<file path="config.mk">
export PLATFORM = asap7
export DESIGN_NAME = i2s_tx
export DESIGN_NICKNAME = d
export VERILOG_FILES = /design/src/rtl/i2s_pkg.sv /design/src/rtl/i2s_sat_scale.sv /design/src/rtl/i2s_tx.sv
export SDC_FILE = /design/constraint.sdc
export NUM_CORES = 1
export LEC_CHECK = 0
export ABC_AREA = 0
export BUFFER_PORTS_ARGS = -buffer_cell BUFx3_ASAP7_75t_R
export CAP_MARGIN = 20
export CORE_MARGIN = 1
export CORE_UTILIZATION = 50
export CORNER = WC
export CTS_CLUSTER_DIAMETER = 20
export DETAILED_ROUTE_END_ITERATION = 8
export GPL_ROUTABILITY_DRIVEN = 0
export HOLD_SLACK_MARGIN = 10.0
export PLACE_DENSITY = 0.68
export SLEW_MARGIN = 20
export SYNTH_ARGS = -nofsm -noshare
export SYNTH_HDL_FRONTEND = slang
export SYNTH_HIERARCHICAL = 1
export SYNTH_MINIMUM_KEEP_SIZE = 0
export SYNTH_SLANG_ARGS = --single-unit
</file>
<file path="constraint.sdc">
# times in ps, capacitances in fF
create_clock -name clk_jt -period 1330 [get_ports clk_jt]
set_clock_uncertainty 10 [all_clocks]
set_input_delay 199.5 -clock clk_jt [delete_from_list [all_inputs] [get_ports clk_jt]]
set_output_delay 199.5 -clock clk_jt [all_outputs]
set_load 2 [all_outputs]
</file>
<file path="src/rtl/i2s_pkg.sv">
// Shared constants and types for the I2S transmitter slice.
// Defaults lock one stereo frame to the FM sample period of the mixer.
package i2s_pkg;

  localparam int CLK_JT_HZ     = 53_703_700;
  localparam int FS_DIV        = 864;
  localparam int DEF_IN_WIDTH  = 19;
  localparam int DEF_OUT_BITS  = 24;
  localparam int DEF_SLOT_BITS = 36;
  localparam int DEF_BCLK_HALF = 6;

  typedef struct packed {
    logic frame_start;
    logic overrun;
    logic underrun;
  } i2s_evt_t;

  // Two slots of SLOT_BITS bit clocks, each bit clock two half-periods.
  function automatic bit i2s_rate_ok(input int slot_bits, input int bclk_half);
    return (2 * slot_bits * 2 * bclk_half) == FS_DIV;
  endfunction

endpackage

</file>
<file path="src/rtl/i2s_sat_scale.sv">
// Per-channel gain, saturation to the input range and justification to the
// I2S word width. Purely combinational.
module i2s_sat_scale #(
  parameter int IN_WIDTH = 19,
  parameter int OUT_BITS = 24,
  parameter int GAIN     = 0
) (
  input  logic signed [IN_WIDTH-1:0] din,
  output logic signed [OUT_BITS-1:0] dout
);

  // Four guard bits cover the largest allowed gain shift.
  localparam int WW = IN_WIDTH + 4;
  localparam logic signed [WW-1:0] MAXV = WW'((64'sd1 <<< (IN_WIDTH - 1)) - 64'sd1);
  localparam logic signed [WW-1:0] MINV = WW'(-(64'sd1 <<< (IN_WIDTH - 1)));

  logic signed [WW-1:0]       ext;
  logic signed [WW-1:0]       wide;
  logic signed [IN_WIDTH-1:0] g;

  always_comb begin
    ext  = {{4{din[IN_WIDTH-1]}}, din};
    wide = ext <<< GAIN;
    if (wide > MAXV) begin
      g = MAXV[IN_WIDTH-1:0];
    end else if (wide < MINV) begin
      g = MINV[IN_WIDTH-1:0];
    end else begin
      g = wide[IN_WIDTH-1:0];
    end
  end

  generate
    if (OUT_BITS == IN_WIDTH) begin : g_same
      assign dout = g;
    end else if (OUT_BITS > IN_WIDTH) begin : g_left
      assign dout = {g, {(OUT_BITS - IN_WIDTH){1'b0}}};
    end else begin : g_right
      logic signed [IN_WIDTH-1:0] sh;
      assign sh   = g >>> (IN_WIDTH - OUT_BITS);
      assign dout = sh[OUT_BITS-1:0];
    end
  endgenerate

endmodule

</file>
<file path="src/rtl/i2s_tx.sv">
// Philips I2S transmitter: captures the mixer sample on the strobe's rising
// edge, double-buffers it and serialises a free-running BCLK/LRCLK/SDATA frame.
module i2s_tx
  import i2s_pkg::*;
#(
  parameter int IN_WIDTH    = DEF_IN_WIDTH,
  parameter int OUT_BITS    = DEF_OUT_BITS,
  parameter int SLOT_BITS   = DEF_SLOT_BITS,
  parameter int BCLK_HALF   = DEF_BCLK_HALF,
  parameter int GAIN        = 0,
  parameter bit RATE_LOCKED = 1'b1
) (
  input  logic                       clk_jt,
  input  logic                       rst,
  input  logic signed [IN_WIDTH-1:0] snd_left,
  input  logic signed [IN_WIDTH-1:0] snd_right,
  input  logic                       snd_sample,
  input  logic                       clr_flags,
  output logic                       i2s_bclk,
  output logic                       i2s_lrclk,
  output logic                       i2s_sdata,
  output logic                       frame_start,
  output logic                       overrun,
  output logic                       underrun,
  output logic                       ovr_sticky,
  output logic                       udr_sticky
);

  generate
    if (RATE_LOCKED && !i2s_rate_ok(SLOT_BITS, BCLK_HALF)) begin : g_rate_err
      $error("i2s_tx: frame period does not equal FS_DIV clk_jt cycles");
    end
    if (SLOT_BITS < OUT_BITS + 1 || BCLK_HALF < 2 || GAIN < 0 || GAIN > 4) begin : g_param_err
      $error("i2s_tx: illegal SLOT_BITS, BCLK_HALF or GAIN");
    end
  endgenerate

  localparam int HW = $clog2(BCLK_HALF);
  localparam int BW = $clog2(2 * SLOT_BITS);
  localparam logic [HW-1:0] HALF_LAST = HW'(BCLK_HALF - 1);
  localparam logic [BW-1:0] BIT_LAST  = BW'(2 * SLOT_BITS - 1);
  localparam logic [BW-1:0] SLOT_W    = BW'(SLOT_BITS);
  localparam logic [BW-1:0] OUT_W     = BW'(OUT_BITS);

  logic signed [OUT_BITS-1:0] scaled_l, scaled_r;
  logic [OUT_BITS-1:0]        pend_l, pend_r, word_l, word_r;
  logic                       pend_valid;
  logic                       snd_prev;
  logic [HW-1:0]              half_cnt;
  logic [BW-1:0]              bit_cnt;

  i2s_sat_scale #(.IN_WIDTH(IN_WIDTH), .OUT_BITS(OUT_BITS), .GAIN(GAIN)) u_scale_l (
    .din  (snd_left),
    .dout (scaled_l)
  );

  i2s_sat_scale #(.IN_WIDTH(IN_WIDTH), .OUT_BITS(OUT_BITS), .GAIN(GAIN)) u_scale_r (
    .din  (snd_right),
    .dout (scaled_r)
  );

  logic                rise, bclk_fall, load;
  logic [BW-1:0]       bit_nxt, pos;
  logic                lr_nxt, sd_nxt;
  logic [OUT_BITS-1:0] word_sel, word_sh;
  i2s_evt_t            evt;

  // Serial outputs are computed from the bit position being entered at the fall.
  always_comb begin
    rise      = snd_sample & ~snd_prev;
    bclk_fall = (half_cnt == HALF_LAST) & i2s_bclk;
    load      = bclk_fall & (bit_cnt == BIT_LAST);
    bit_nxt   = (bit_cnt == BIT_LAST) ? '0 : bit_cnt + 1'b1;
    lr_nxt    = (bit_nxt >= SLOT_W);
    pos       = lr_nxt ? bit_nxt - SLOT_W : bit_nxt;
    word_sel  = lr_nxt ? word_r : word_l;
    word_sh   = word_sel << (pos - 1'b1);
    sd_nxt    = 1'b0;
    if (pos >= BW'(1) && pos <= OUT_W) begin
      sd_nxt = word_sh[OUT_BITS-1];
    end
    evt.frame_start = load;
    evt.underrun    = load & ~pend_valid;
    evt.overrun     = rise & pend_valid & ~load;
  end

  always_ff @(posedge clk_jt) begin
    if (rst) begin
      snd_prev    <= 1'b0;
      half_cnt    <= '0;
      bit_cnt     <= '0;
      i2s_bclk    <= 1'b0;
      i2s_lrclk   <= 1'b0;
      i2s_sdata   <= 1'b0;
      pend_l      <= '0;
      pend_r      <= '0;
      pend_valid  <= 1'b0;
      word_l      <= '0;
      word_r      <= '0;
      frame_start <= 1'b0;
      overrun     <= 1'b0;
      underrun    <= 1'b0;
      ovr_sticky  <= 1'b0;
      udr_sticky  <= 1'b0;
    end else begin
      snd_prev <= snd_sample;
      if (half_cnt == HALF_LAST) begin
        half_cnt <= '0;
        i2s_bclk <= ~i2s_bclk;
      end else begin
        half_cnt <= half_cnt + 1'b1;
      end
      if (bclk_fall) begin
        bit_cnt   <= bit_nxt;
        i2s_lrclk <= lr_nxt;
        i2s_sdata <= sd_nxt;
      end
      // The load sees the pre-cycle pending state; a same-cycle capture stays pending.
      if (load && pend_valid) begin
        word_l <= pend_l;
        word_r <= pend_r;
      end
      if (rise) begin
        pend_l     <= scaled_l;
        pend_r     <= scaled_r;
        pend_valid <= 1'b1;
      end else if (load) begin
        pend_valid <= 1'b0;
      end
      frame_start <= evt.frame_start;
      overrun     <= evt.overrun;
      underrun    <= evt.underrun;
      ovr_sticky  <= evt.overrun  | (ovr_sticky & ~clr_flags);
      udr_sticky  <= evt.underrun | (udr_sticky & ~clr_flags);
    end
  end

endmodule

</file>
### Word-level counts from Yosys, hierarchy flattened

Index checks and enable logic that the tools add are counted.

| storage, ports and cells | value |
|---|---|
| output and inout port bits | 8 |
| register bits after elaboration | 96 |
| bits of input ports | 42 |

| operators by class | value |
|---|---|
| $add $sub $neg | 4 |
| magnitude comparators | 7 |
| muxes and demuxes | 10 |
| reductions and logical operators | 4 |
| bitwise logic cells | 15 |
| eq/ne operators | 2 |
| shift-type cells | 1 |

Operator list:

| operator | number |
|---|---|
| $mux W19 | 4 |
| $gt A19 B19 Y1 const B | 2 |
| $lt A19 B19 Y1 const B | 2 |
| $mux W24 | 1 |
| $shl A24 B7 Y24 | 1 |
| $mux W7 | 2 |
| $and A1 B1 Y1 | 8 |
| $add A7 B1 Y7 const B | 1 |
| $eq A7 B7 Y1 const B | 1 |
| $ge A7 B1 Y1 const B | 1 |
| $ge A7 B6 Y1 const B | 1 |
| $le A7 B5 Y1 const B | 1 |
| $sub A7 B1 Y7 const B | 1 |
| $sub A7 B6 Y7 const B | 1 |
| $not A1 Y1 | 5 |
| $add A3 B1 Y3 const B | 1 |
| $eq A3 B3 Y1 const B | 1 |
| $mux W1 | 3 |
| $logic_and A1 B1 Y1 | 2 |
| $or A1 B1 Y1 | 2 |
| $reduce_bool A2 Y1 | 1 |
| $reduce_or A2 Y1 | 1 |

### Longest topological paths before layout

Gate-level depths: netlist of the first run.

| depth | value |
|---|---|
| depth in word-level cells | 7 |
| mapped depth | 11 |

### Cells and area by module

Netlist of the first run, hierarchy kept.

By module, submodules not included:

| module | area an instance (µm²) | cells each | sequential area each (µm²) | instances |
|---|---|---|---|---|
| i2s_tx | 86.532 | 714 | 33.826 | 1 |
| i2s_sat_scale | 1.793 | 25 | 0.000 | 2 |

### Worst setup path after synthesis of the first run

No wires, ideal clock.

| timing path | value |
|---|---|
| path kind | reg-to-reg |
| start | reg bit_cnt[4] |
| end | reg i2s_sdata |
| period minus slack after synthesis | 570.5 ps |
| data arrival time | 550.5 ps |
| slack | 759.5 ps |
| library setup time | 10.0 ps |
| stages on the path, launching flop included | 11 |
| required time | 1310.0 ps |
| path through | DFFHQNx1 > BUFx6f > OR4x1 > AO32x1 > BUFx6f > OA211x2 > OA21x2 > OR4x1 > OA211x2 > OA21x2 > OA221x2 |

| between the ends | value |
|---|---|
| longest elaborated chain between the ends | 7 |
| elaborated cells between the ends (all ways) | 13 |

RTL lines:

| item | line | RTL |
|---|---|---|
| start, declared | i2s_tx.sv:50 | `logic [BW-1:0] bit_cnt;` |
| start signal, assigned | i2s_tx.sv:114 | `bit_cnt <= bit_nxt;` |
| $add A7 B1 Y7 / $eq A7 B7 Y1 (equally long branches) | i2s_tx.sv:73 | `bit_nxt = (bit_cnt == BIT_LAST) ? '0 : bit_cnt + 1'b1;` |
| $mux W7 * | i2s_tx.sv:73 |  |
| $sub A7 B6 Y7 / $ge A7 B6 Y1 (equally long branches) | i2s_tx.sv:75, i2s_tx.sv:74 |  |
| $mux W7 | i2s_tx.sv:75 | `pos = lr_nxt ? bit_nxt - SLOT_W : bit_nxt;` |
| $sub A7 B1 Y7, or another cell as far along | i2s_tx.sv:77 | `word_sh = word_sel << (pos - 1'b1);` |
| $shl A24 B7 Y24 / $logic_and A1 B1 Y1 (equally long branches) | i2s_tx.sv:77, i2s_tx.sv:79 |  |
| $mux W1 * | i2s_tx.sv:79 | `if (pos >= BW'(1) && pos <= OUT_W) begin` |
| end signal, assigned | i2s_tx.sv:116 | `i2s_sdata <= sd_nxt;` |
| end, declared | i2s_tx.sv:21 | `output logic i2s_sdata,` |

Every way passes the cells marked *; elsewhere a longest branch is shown, timed or not.
A chain may end at the register's enable or synchronous reset.

### Worst setup path after layout of the first run

| timing path | value |
|---|---|
| start | reg bit_cnt[1] |
| end | reg i2s_sdata |

Same word-level chain as after synthesis.

==> results of run 1 <==
worst max-delay path, delay by kind of cell (launching register included):
kind	cells	cell delay, ps
xor gates and xnor gates	1	89
and+or+nand+nor	3	155
AOI/OAI and AO/OA	4	331
DFF	1	160
cell type report:
type                            instances  area [um2]
Tie cell                               10      0.4374
Clock inverter                          6      0.4957
Tap cell                               98       2.858
Multi-Input combinational cell        374       38.33
Inverter                               73       3.222
Sequential cell                       116       33.83
Fill cell                             922       86.91
Clock buffer                           26       5.978
Timing Repair Buffer                   56       5.118
routing by layer:
metal	global-route usage, %	share of wire [%]	vias to the layer above
M1	-	-	2157
M6	0	0	0
M2	16.73	43	2825
M7	0	0	-
M3	13.62	48	194
M5	2.237	2.5	0
M4	2.804	6.3	39
worst paths after layout:
path	slack, ps	end	cells past startpoint
hold reg to reg	84	ovr_sticky	2
setup / recovery	572	i2s_sdata	8
hold / removal	84	ovr_sticky	2
setup reg to reg	572	i2s_sdata	8
kinds of logic (layout without fill, tap and decap cells):
family	Yosys count	in the layout	synth area share [%]
buf+inv	272	161	19.83
simple gates	199	199	19.74
compound gates	169	169	21.73
flops	116	116	37.53
xor+xnor	6	6	1.068
other cells	2	10	0.09707
registers in the layout, indices dropped and copies added (netlist names):
signal / cells
half_cnt: 3
udr_sticky: 1
snd_prev: 1
word_l: 24
frame_start: 1
word_r: 24
i2s_lrclk: 1
pend_l: 24
ovr_sticky: 1
i2s_bclk: 1
overrun: 1
i2s_sdata: 1
bit_cnt: 7
pend_valid: 1
underrun: 1
pend_r: 24
through the flow:
step | worst slack, ps | instance area, um2 | std cells | power, mW
after detailed placement | 585.7 | 83.38 | 725 | 0.1022
after CTS | 576.4 | 89.86 | 757 | 0.2120
after global routing | 552.3 | 90.26 | 759 | 0.2164
after global placement | 595.2 | 83.38 | 725 | 0.1020
final | 572.4 | 90.26 | 759 | 0.2110
after floorplan | 759.5 | 90.47 | 772 | 0.1036
power by group through the flow:
stage	Sequential [mW]	Combinational, mW	Clock [mW]
finish	0.0873	0.0127	0.111
global route	0.0874	0.0134	0.116
CTS	0.0873	0.0124	0.112
detailed placement	0.0898	0.0124	0
global placement	0.0898	0.0123	0
floorplan	0.0895	0.0141	0
cell usage in the layout, fill, tap and decap left out:
cell      netlist  routed
DFFHQNx1      116     116
OA211x2       115     115
NAND2x1       113     113
INVx1          73      72
BUFx3           2      50
OR3x1          22      22
BUFx10          0      18
AND2x2         15      15
NOR2x1         15      15
OA21x2         14      14
AND3x1         13      13
AO21x1         12      12
TIELOx1         2      10
OR4x1           9       9
OAI21x1         9       9
AOI21x1         7       7
INVx3           0       5
XNOR2x2         5       5
OR2x2           5       5
BUFx24          0       5
BUFx2         195       4
AO32x1          3       3
AND4x1          3       3
BUFx4f          0       3
OR5x1           2       2
AOI211x1        2       2
OAI22x1         2       2
INVx5           0       2
NOR3x1          1       1
AO221x1         1       1
AOI22x1         1       1
OA222x2         1       1
NAND3x1         1       1
AO22x1          1       1
XOR2x2          1       1
OA221x2         1       1
BUFx4           0       1
BUFx5           0       1
cells in the mapped netlist, types with 7 or more instances:
cell / instances
OA21x2: 14
AOI21x1: 7
DFFHQNx1: 116
OAI21x1: 9
AO21x1: 12
OR4x1: 9
NOR2x1: 15
OR3x1: 22
AND3x1: 13
INVx1: 73
OA211x2: 115
BUFx2: 195
NAND2x1: 113
AND2x2: 15
==> flow_summary.json, run 1 <==
{
  "cts_tree": "done",
  "die_x_um": 15.43,
  "avgSynthCellArea_um2": 0.1180,
  "cts_root_buf": "BUFx4",
  "synthArstFlopShare_pct": 0,
  "crit_fanout": 16,
  "grt_use_total_pct": 7.234,
  "tightest_slew_ps": 228.5,
  "seq_area_frac_synth_pct": 37.53,
  "drv_slew": 0,
  "fin_crit_ps": 757.6,
  "seqPwrFrac_pct": 41.4,
  "cts_resized": 0,
  "critical_path_class": "reg -> reg",
  "fin_crit_sh_pct": 56.96,
  "ir_worst_vdd_mv": 0.8040,
  "rsz0062_at_grt": "no",
  "insertion_delay_ps": 122,
  "endpoint_kind": "register",
  "synth-main-ff-cell": "DFFHQNx1",
  "wire_per_inst_um": 1.812,
  "worst_hold_slack_ps": 84.30,
  "vias": 5215,
  "layout.nets": 690,
  "wl_m2_um": 598,
  "fmax_ghz": 1.320,
  "cts_buffers": 17,
  "slowest_delay_ps": 160,
  "finalSetupTns_ps": 0,
  "dpl.hpwl_um": 933.5,
  "core_area_um2": 177.2,
  "drc": 0,
  "finalWirelength_um": 1375,
  "cap_viol_max_count": 0,
  "netlist.area_leader.share_pct": 37.53,
  "utilization_pct": 50.95,
  "yosysTopAreaCell": "DFFHQNx1",
  "firstDrtPassIters": 3,
  "first_iter_violations": 128,
  "cts_buffer_depth": 2,
  "crit_path_start": "bit_cnt[1]",
  "hold_path.class": "reg -> reg",
  "pwr_density_cell_nw_per_um2": 2337,
  "p_switching_mw": 0.04189,
  "slew_headroom_pct": 28.59,
  "initial_utilization_pct": 50.86,
  "syn_inst": 764,
  "slowest_stage": "DFFHQNx1",
  "grt_max_degree": 73,
  "cts.clk_slew.worst_paths_ps": 21,
  "grt_pass1_vias": 4850,
  "area_growth_pct": 0.1618,
  "cp.required_ps": 1432,
  "power.share.switching_pct": 19.86,
  "io_buffers": 49,
  "drtAntennaViolNets": 0,
  "clock-sinks": 116,
  "vias_per_cell": 6.871,
  "postCtsSetupBuffers": 0,
  "ys_ff_latch": 116,
  "gr-total-overflow": 0,
  "combPwrFrac_pct": 6.0,
  "synthTopCellsByArea": "DFFHQNx1 (38%), BUFx2 (16%), OA211x2 (15%)",
  "io_pins": 50,
  "cp-start-kind": "register",
  "die-area_um2": 237.9,
  "die_h_um": 15.43,
  "p_clk_share_pct": 52.6,
  "yosys_warnings": 34,
  "htree_num_levels": 4,
  "dr_wl_m3_um": 655,
  "hold_buffers": 0,
  "finalHoldViolCount": 0,
  "arrival_ps": 859,
  "rr_startpoint": "bit_cnt[1]",
  "antennaDiodeCount": 0,
  "status": "complete, no violations",
  "rows": 49,
  "synth_cell_types": 32,
  "power.leakage_nw": 1208,
  "drive_gt1_share_pct": 37.22,
  "finalSetupViolCount": 0,
  "path_cells": "OA21x2, AO221x1, OA21x2, XNOR2x2, AND4x1, OR4x1, OR4x1, OA221x2",
  "p_int_mw": 0.1679,
  "wl_m4_um": 86,
  "hold_path_startpoint": "ovr_sticky",
  "grt_pass1_wl_um": 2274,
  "syn_area_um2": 90.12
}
(Power assumes the default switching activity.)
==> run 2: changes to the inputs <==
Settings changed: ABC_AREA 0 to 1.
Clock period 1330 ps to 720 ps, I/O delays scaled along.
==> flow_summary.json, run 2 <==
{
  "status": "complete, no violations",
  "ys_ff_latch": 116,
  "power.leakage_nw": 1167,
  "insertion_delay_ps": 122,
  "pwr_density_cell_nw_per_um2": 3876,
  "antennaDiodeCount": 0,
  "finalWirelength_um": 1319,
  "drtAntennaViolNets": 0,
  "io_buffers": 49,
  "area_growth_pct": 0.6916,
  "dp_slack_ps": 75.95,
  "layout.nets": 691,
  "timing.final.ws_setup_ps": 79.70,
  "stdcell_count": 757,
  "netlist.area_leader.share_pct": 37.34,
  "placedCellCount": 724,
  "power.share.switching_pct": 20.06,
  "die-area_um2": 239.0,
  "vias": 4938,
  "crit_fanout": 20,
  "worst_hold_slack_ps": 19.13,
  "finalPower_mw": 0.3535,
  "cap_viol_max_count": 0,
  "drv_slew": 0,
  "hold_buffers": 2,
  "firstDrtPassIters": 3,
  "combPwrFrac_pct": 6.2,
  "gr-total-overflow": 0,
  "finalSetupTns_ps": 0,
  "utilization_pct": 51.48,
  "drc": 0,
  "stdcell_area_um2": 91.21,
  "cp-start-kind": "register",
  "synth_common_cells": "BUFx2 (184), DFFHQNx1 (116), NAND2x1 (107)",
  "synth-main-ff-cell": "DFFHQNx1",
  "grt_pass1_vias": 4807,
  "wire_per_inst_um": 1.742,
  "synthArstFlopShare_pct": 0,
  "htree_num_levels": 4,
  "arrival_ps": 733,
  "cts_resized": 0,
  "die_h_um": 15.46,
  "initial_utilization_pct": 51.13,
  "io_pins": 50,
  "die_x_um": 15.46,
  "seq_area_frac_synth_pct": 37.34,
  "core_area_um2": 177.2,
  "yosysMostFrequentCell": "BUFx2",
  "crit_buf_inv": 2,
  "p_int_mw": 0.2815,
  "drive_gt1_share_pct": 33.08,
  "postCtsSetupBuffers": 0,
  "hold_path.class": "in -> reg",
  "yosysTopAreaCell": "DFFHQNx1",
  "fmax_ghz": 1.562,
  "rrSetupSlack_ps": 80,
  "cts_buffer_depth": 2,
  "p_clk_share_pct": 47.9,
  "hold-path-cell-count": 3,
  "dpl.hpwl_um": 927.6,
  "cts_root_buf": "BUFx4",
  "slowest_stage": "DFFHQNx1",
  "critical_path_class": "reg -> reg",
  "p_switching_mw": 0.07090,
  "rsz0062_at_grt": "no",
  "yosys_warnings": 34,
  "reg2regPathDepth": 13,
  "finalHoldViolCount": 0,
  "critical-path-top-delay-family": "simple AND/OR/NAND/NOR gates",
  "fin_crit_ps": 640.3,
  "grt_use_total_pct": 7.113,
  "slew_headroom_pct": 27.58,
  "cts.clk_slew.worst_paths_ps": 21,
  "syn_area_um2": 90.59,
  "finalSetupViolCount": 0,
  "synthTopCellsByArea": "DFFHQNx1 (37%), BUFx2 (15%), OA211x2 (13%)",
  "rows": 49,
  "path_cells": "NOR2x2, NAND3x2, INVx1, OAI21x1, OAI21x1, NAND2x1, BUFx3, OAI21x1, NOR2x1, NOR3x1, NAND3x1, NAND2x1, OAI21x1",
  "dpl_cell_area_um2": 85.15,
  "first_iter_violations": 169,
  "avgSynthCellArea_um2": 0.1213,
  "clock-sinks": 116,
  "cp.required_ps": 813,
  "cts_tree": "done",
  "grt_max_degree": 97,
  "ir_worst_vdd_mv": 1.347,
  "syn_inst": 747,
  "seqPwrFrac_pct": 45.9,
  "crit_path_frequent_cell": "OAI21x1",
  "tightest_slew_ps": 231.7,
  "vias_per_cell": 6.523,
  "grt_pass1_wl_um": 2228,
  "final_common_cell": "DFFHQNx1",
  "cts_buffers": 17,
  "synth_cell_types": 28,
  "endpoint_kind": "register",
  "fin_crit_sh_pct": 88.93,
  "mostFrequentLayoutCells": "DFFHQNx1 (116), NAND2x1 (107), OA211x2 (98)",
  "cp.depth": 13,
  "slowest_delay_ps": 119
}
-- run 2: changes by cell type after synthesis, moves of 8 or more --
cell,delta
OR3x1,-22
NAND3x1,+9
OA21x2,-12
AOI21x1,+15
NOR2x1,+13
OA211x2,-17
OR4x1,-9
OAI21x1,+28
BUFx2,-11
AND2x2,-8
-- run 2: power by group through the flow --
stage	Sequential [mW]	Clock (mW)	Combinational, mW
2_1_floorplan	0.166	0	0.0249
3_3_place_gp	0.167	0	0.0215
3_5_place_dp	0.167	0	0.0218
4_1_cts	0.162	0.171	0.0221
5_1_grt	0.162	0.177	0.0234
6_report	0.162	0.169	0.0220
-- run 2: logic make-up after synthesis --
| kind of cell | synth area share, % |
|---|---|
| simple gates | 18.70 |
| other cells | 0.09657 |
| flops | 37.34 |
| xor+xnor | 1.062 |
| compound gates | 23.47 |
| buf+inv | 19.33 |
-- run 2: final cells by class --
cell class / count / area (um2)
Inverter: 82 / 3.703
Timing Repair Buffer: 63 / 6.065
Tie cell: 10 / 0.4374
Sequential cell: 116 / 33.83
Multi-Input combinational cell: 359 / 39.16
Clock buffer: 29 / 5.161
Tap cell: 98 / 2.858
Fill cell: 901 / 85.96
-- run 2: worst paths after layout --
check	from	end
max	bit_cnt[0]	i2s_sdata
max reg2reg	bit_cnt[0]	i2s_sdata
min	clr_flags	udr_sticky
min reg2reg	pend_valid	underrun
-- run 2: per-layer routing --
layer | wire length (um) | track usage [%] | share of wire (%) | vias to the layer above
M1 | - | - | - | 2085
M2 | 558 | 16.08 | 42 | 2652
M3 | 638 | 13.55 | 48 | 154
M4 | 69 | 2.527 | 5.2 | 47
M5 | 52 | 2.728 | 3.9 | 0
M6 | 0 | 0 | 0 | 0
M7 | 0 | 0 | 0 | -
-- run 2: worst min-delay path, stage by stage --
cell    delay (ps)
BUFx3           18
NOR2x1          14
AO21x1          30
==> run 3: changes to the inputs <==
Settings changed: CORE_MARGIN 1 to 1.5, CTS_CLUSTER_DIAMETER 20 to 25.
Clock period 720 ps to 590 ps, I/O delays scaled along.
==> flow_summary.json, run 3 (same netlist as run 2, synthesis figures left out) <==
{
  "whs_endpoint": "udr_sticky",
  "fmax_ghz": 1.745,
  "gr-total-overflow": 0,
  "endpoint_kind": "register",
  "crit_buf_inv": 3,
  "grt_pass1_wl_um": 2326,
  "status": "complete, no violations",
  "area_growth_pct": 7.484,
  "slowest_stage": "DFFHQNx1",
  "slowest_delay_ps": 110,
  "use_m4_pct": 2.227,
  "drive_gt1_share_pct": 39.81,
  "htree_num_levels": 4,
  "grt_pass1_vias": 5147,
  "cts.clk_slew.worst_paths_ps": 21,
  "finalHoldViolCount": 0,
  "finalSetupViolCount": 0,
  "cp.required_ps": 676,
  "reg2regPathDepth": 15,
  "layout.nets": 757,
  "ir_worst_vdd_mv": 1.825,
  "first_iter_violations": 131,
  "tightest_slew_ps": 221.2,
  "finalSetupTns_ps": 0,
  "crit_path_frequent_cell": "OAI21x1",
  "cts_root_buf": "BUFx4",
  "stdcell_count": 824,
  "initial_utilization_pct": 50.92,
  "crit_fanout": 10,
  "drtAntennaViolNets": 0,
  "drv_slew": 0,
  "grt_use_total_pct": 6.645,
  "die-area_um2": 270.9,
  "rrSetupSlack_ps": 17,
  "io_buffers": 49,
  "finalWirelength_um": 1425,
  "pwr_density_cell_nw_per_um2": 4771,
  "wire_per_inst_um": 1.729,
  "hold-path-cell-count": 4,
  "cts_buffer_depth": 2,
  "clock-sinks": 116,
  "die_h_um": 16.46,
  "grt_max_degree": 82,
  "rows": 49,
  "fin_crit_ps": 573.1,
  "critical-path-top-delay-family": "compound AO/OA/AOI/OAI gates",
  "arrival_ps": 659,
  "placedCellCount": 737,
  "mostFrequentLayoutCells": "DFFHQNx1 (116), NAND2x1 (106), OA211x2 (98)",
  "fin_crit_sh_pct": 97.13,
  "vias": 5268,
  "cap_viol_max_count": 0,
  "rr_startpoint": "bit_cnt[0]",
  "r2r_end": "i2s_sdata",
  "grt.busiest_layer": "M2",
  "hold_path.class": "in -> reg",
  "cts_tree": "done",
  "slew_headroom_pct": 30.88,
  "antennaDiodeCount": 0,
  "fill_cells": 871,
  "final_common_cell": "DFFHQNx1",
  "insertion_delay_ps": 124,
  "io_pins": 50,
  "firstDrtPassIters": 4,
  "grtUsagem3_pct": 13.31,
  "vias_per_cell": 6.393,
  "hold_path_startpoint": "clr_flags",
  "critical_path_class": "reg -> reg",
  "grt_use_m2_pct": 14.44,
  "power.leakage_nw": 1281,
  "drc": 0,
  "dpl.hpwl_um": 1024,
  "die_x_um": 16.46,
  "path_cells": "NOR3x2, BUFx3, AOI21x1, OAI21x1, OAI21x1, BUFx6f, BUFx12f, NAND3x1, AOI21x1, OAI21x1, NAND2x1, AOI21x1, NOR2x1, NAND2x1, OAI21x1",
  "cp-start-kind": "register",
  "core_area_um2": 177.9,
  "cts_buffers": 17
}
-- run 3: cell count changes in the layout (fill, tap and decap cells not counted), sizes merged --
cell and change:
BUF +64, INV +3
-- run 3: worst max-delay path by stage --
stage / start / to / slack, ps / cells past startpoint
finish: bit_cnt[0] / i2s_sdata / 17 / 15
global route: bit_cnt[0] / i2s_sdata / -2 / 14
CTS: bit_cnt[0] / i2s_sdata / 3 / 14
detailed placement: bit_cnt[1] / i2s_sdata / -11 / 12
global placement: bit_cnt[1] / i2s_sdata / -2 / 12
floorplan: bit_cnt[2] / i2s_sdata / 4 / 14
-- run 3: where the power goes --
part           internal (mW)  total [mW]  switching (mW)
clock                  0.163       0.236          0.0733
combinational         0.0175      0.0305          0.0121
sequential             0.192       0.198         0.00547
total                  0.372       0.465          0.0909
-- run 3: metrics by stage --
stage / utilization (%) / worst slack, ps / power (mW) / instance area (um2) / hold slack, ps
finish: 54.73 / 16.90 / 0.4645 / 97.37 / 20.93
global route: 54.73 / -2.065 / 0.4754 / 97.37 / 16.42
floorplan: - / 4.019 / 0.2329 / 90.94 / 75.03
CTS: 53.75 / 2.560 / 0.4673 / 95.62 / 11.19
global placement: 48.53 / -1.540 / 0.2296 / 86.33 / 84.20
detailed placement: 48.53 / -11.08 / 0.2299 / 86.33 / 83.43
-- run 3: repair_timing --
action / CTS / global route
endpoints found under the setup margin: 1 / 1
gates resized for setup: 2 / 17
hold endpoints to repair: 42 / 1
pin swaps: 0 / 9
setup buffers: 2 / 12
hold buffers: 42 / 1
-- run 3: area by class of cell --
class | count | area, um2 | share of cell area [%]
clock buffers | 27 | 5.803 | 5.960
clock inverters | 3 | 0.2187 | 0.2246
inverters | 82 | 3.732 | 3.833
multi-input cells | 359 | 39.47 | 40.54
flip-flops and latches | 116 | 33.83 | 34.74
well taps | 98 | 2.858 | 2.935
tie cells | 10 | 0.4374 | 0.4492
repair buffers | 129 | 11.02 | 11.32
-- run 3: per-layer routing --
metal | routed length, um | part of all wire (%)
M2 | 575 | 40
M3 | 704 | 49
M4 | 90 | 6.3
M5 | 55 | 3.9
M6 | 0 | 0
M7 | 0 | 0
-- run 3: worst register-to-register path, delay by kind of cell, from the launching register on --
family                 cells  stage delay, ps
AO/OA/AOI/OAI              7             183
buffers and inverters      3             112
flip-flops                 1             110
AND/OR/NAND/NOR            5             132
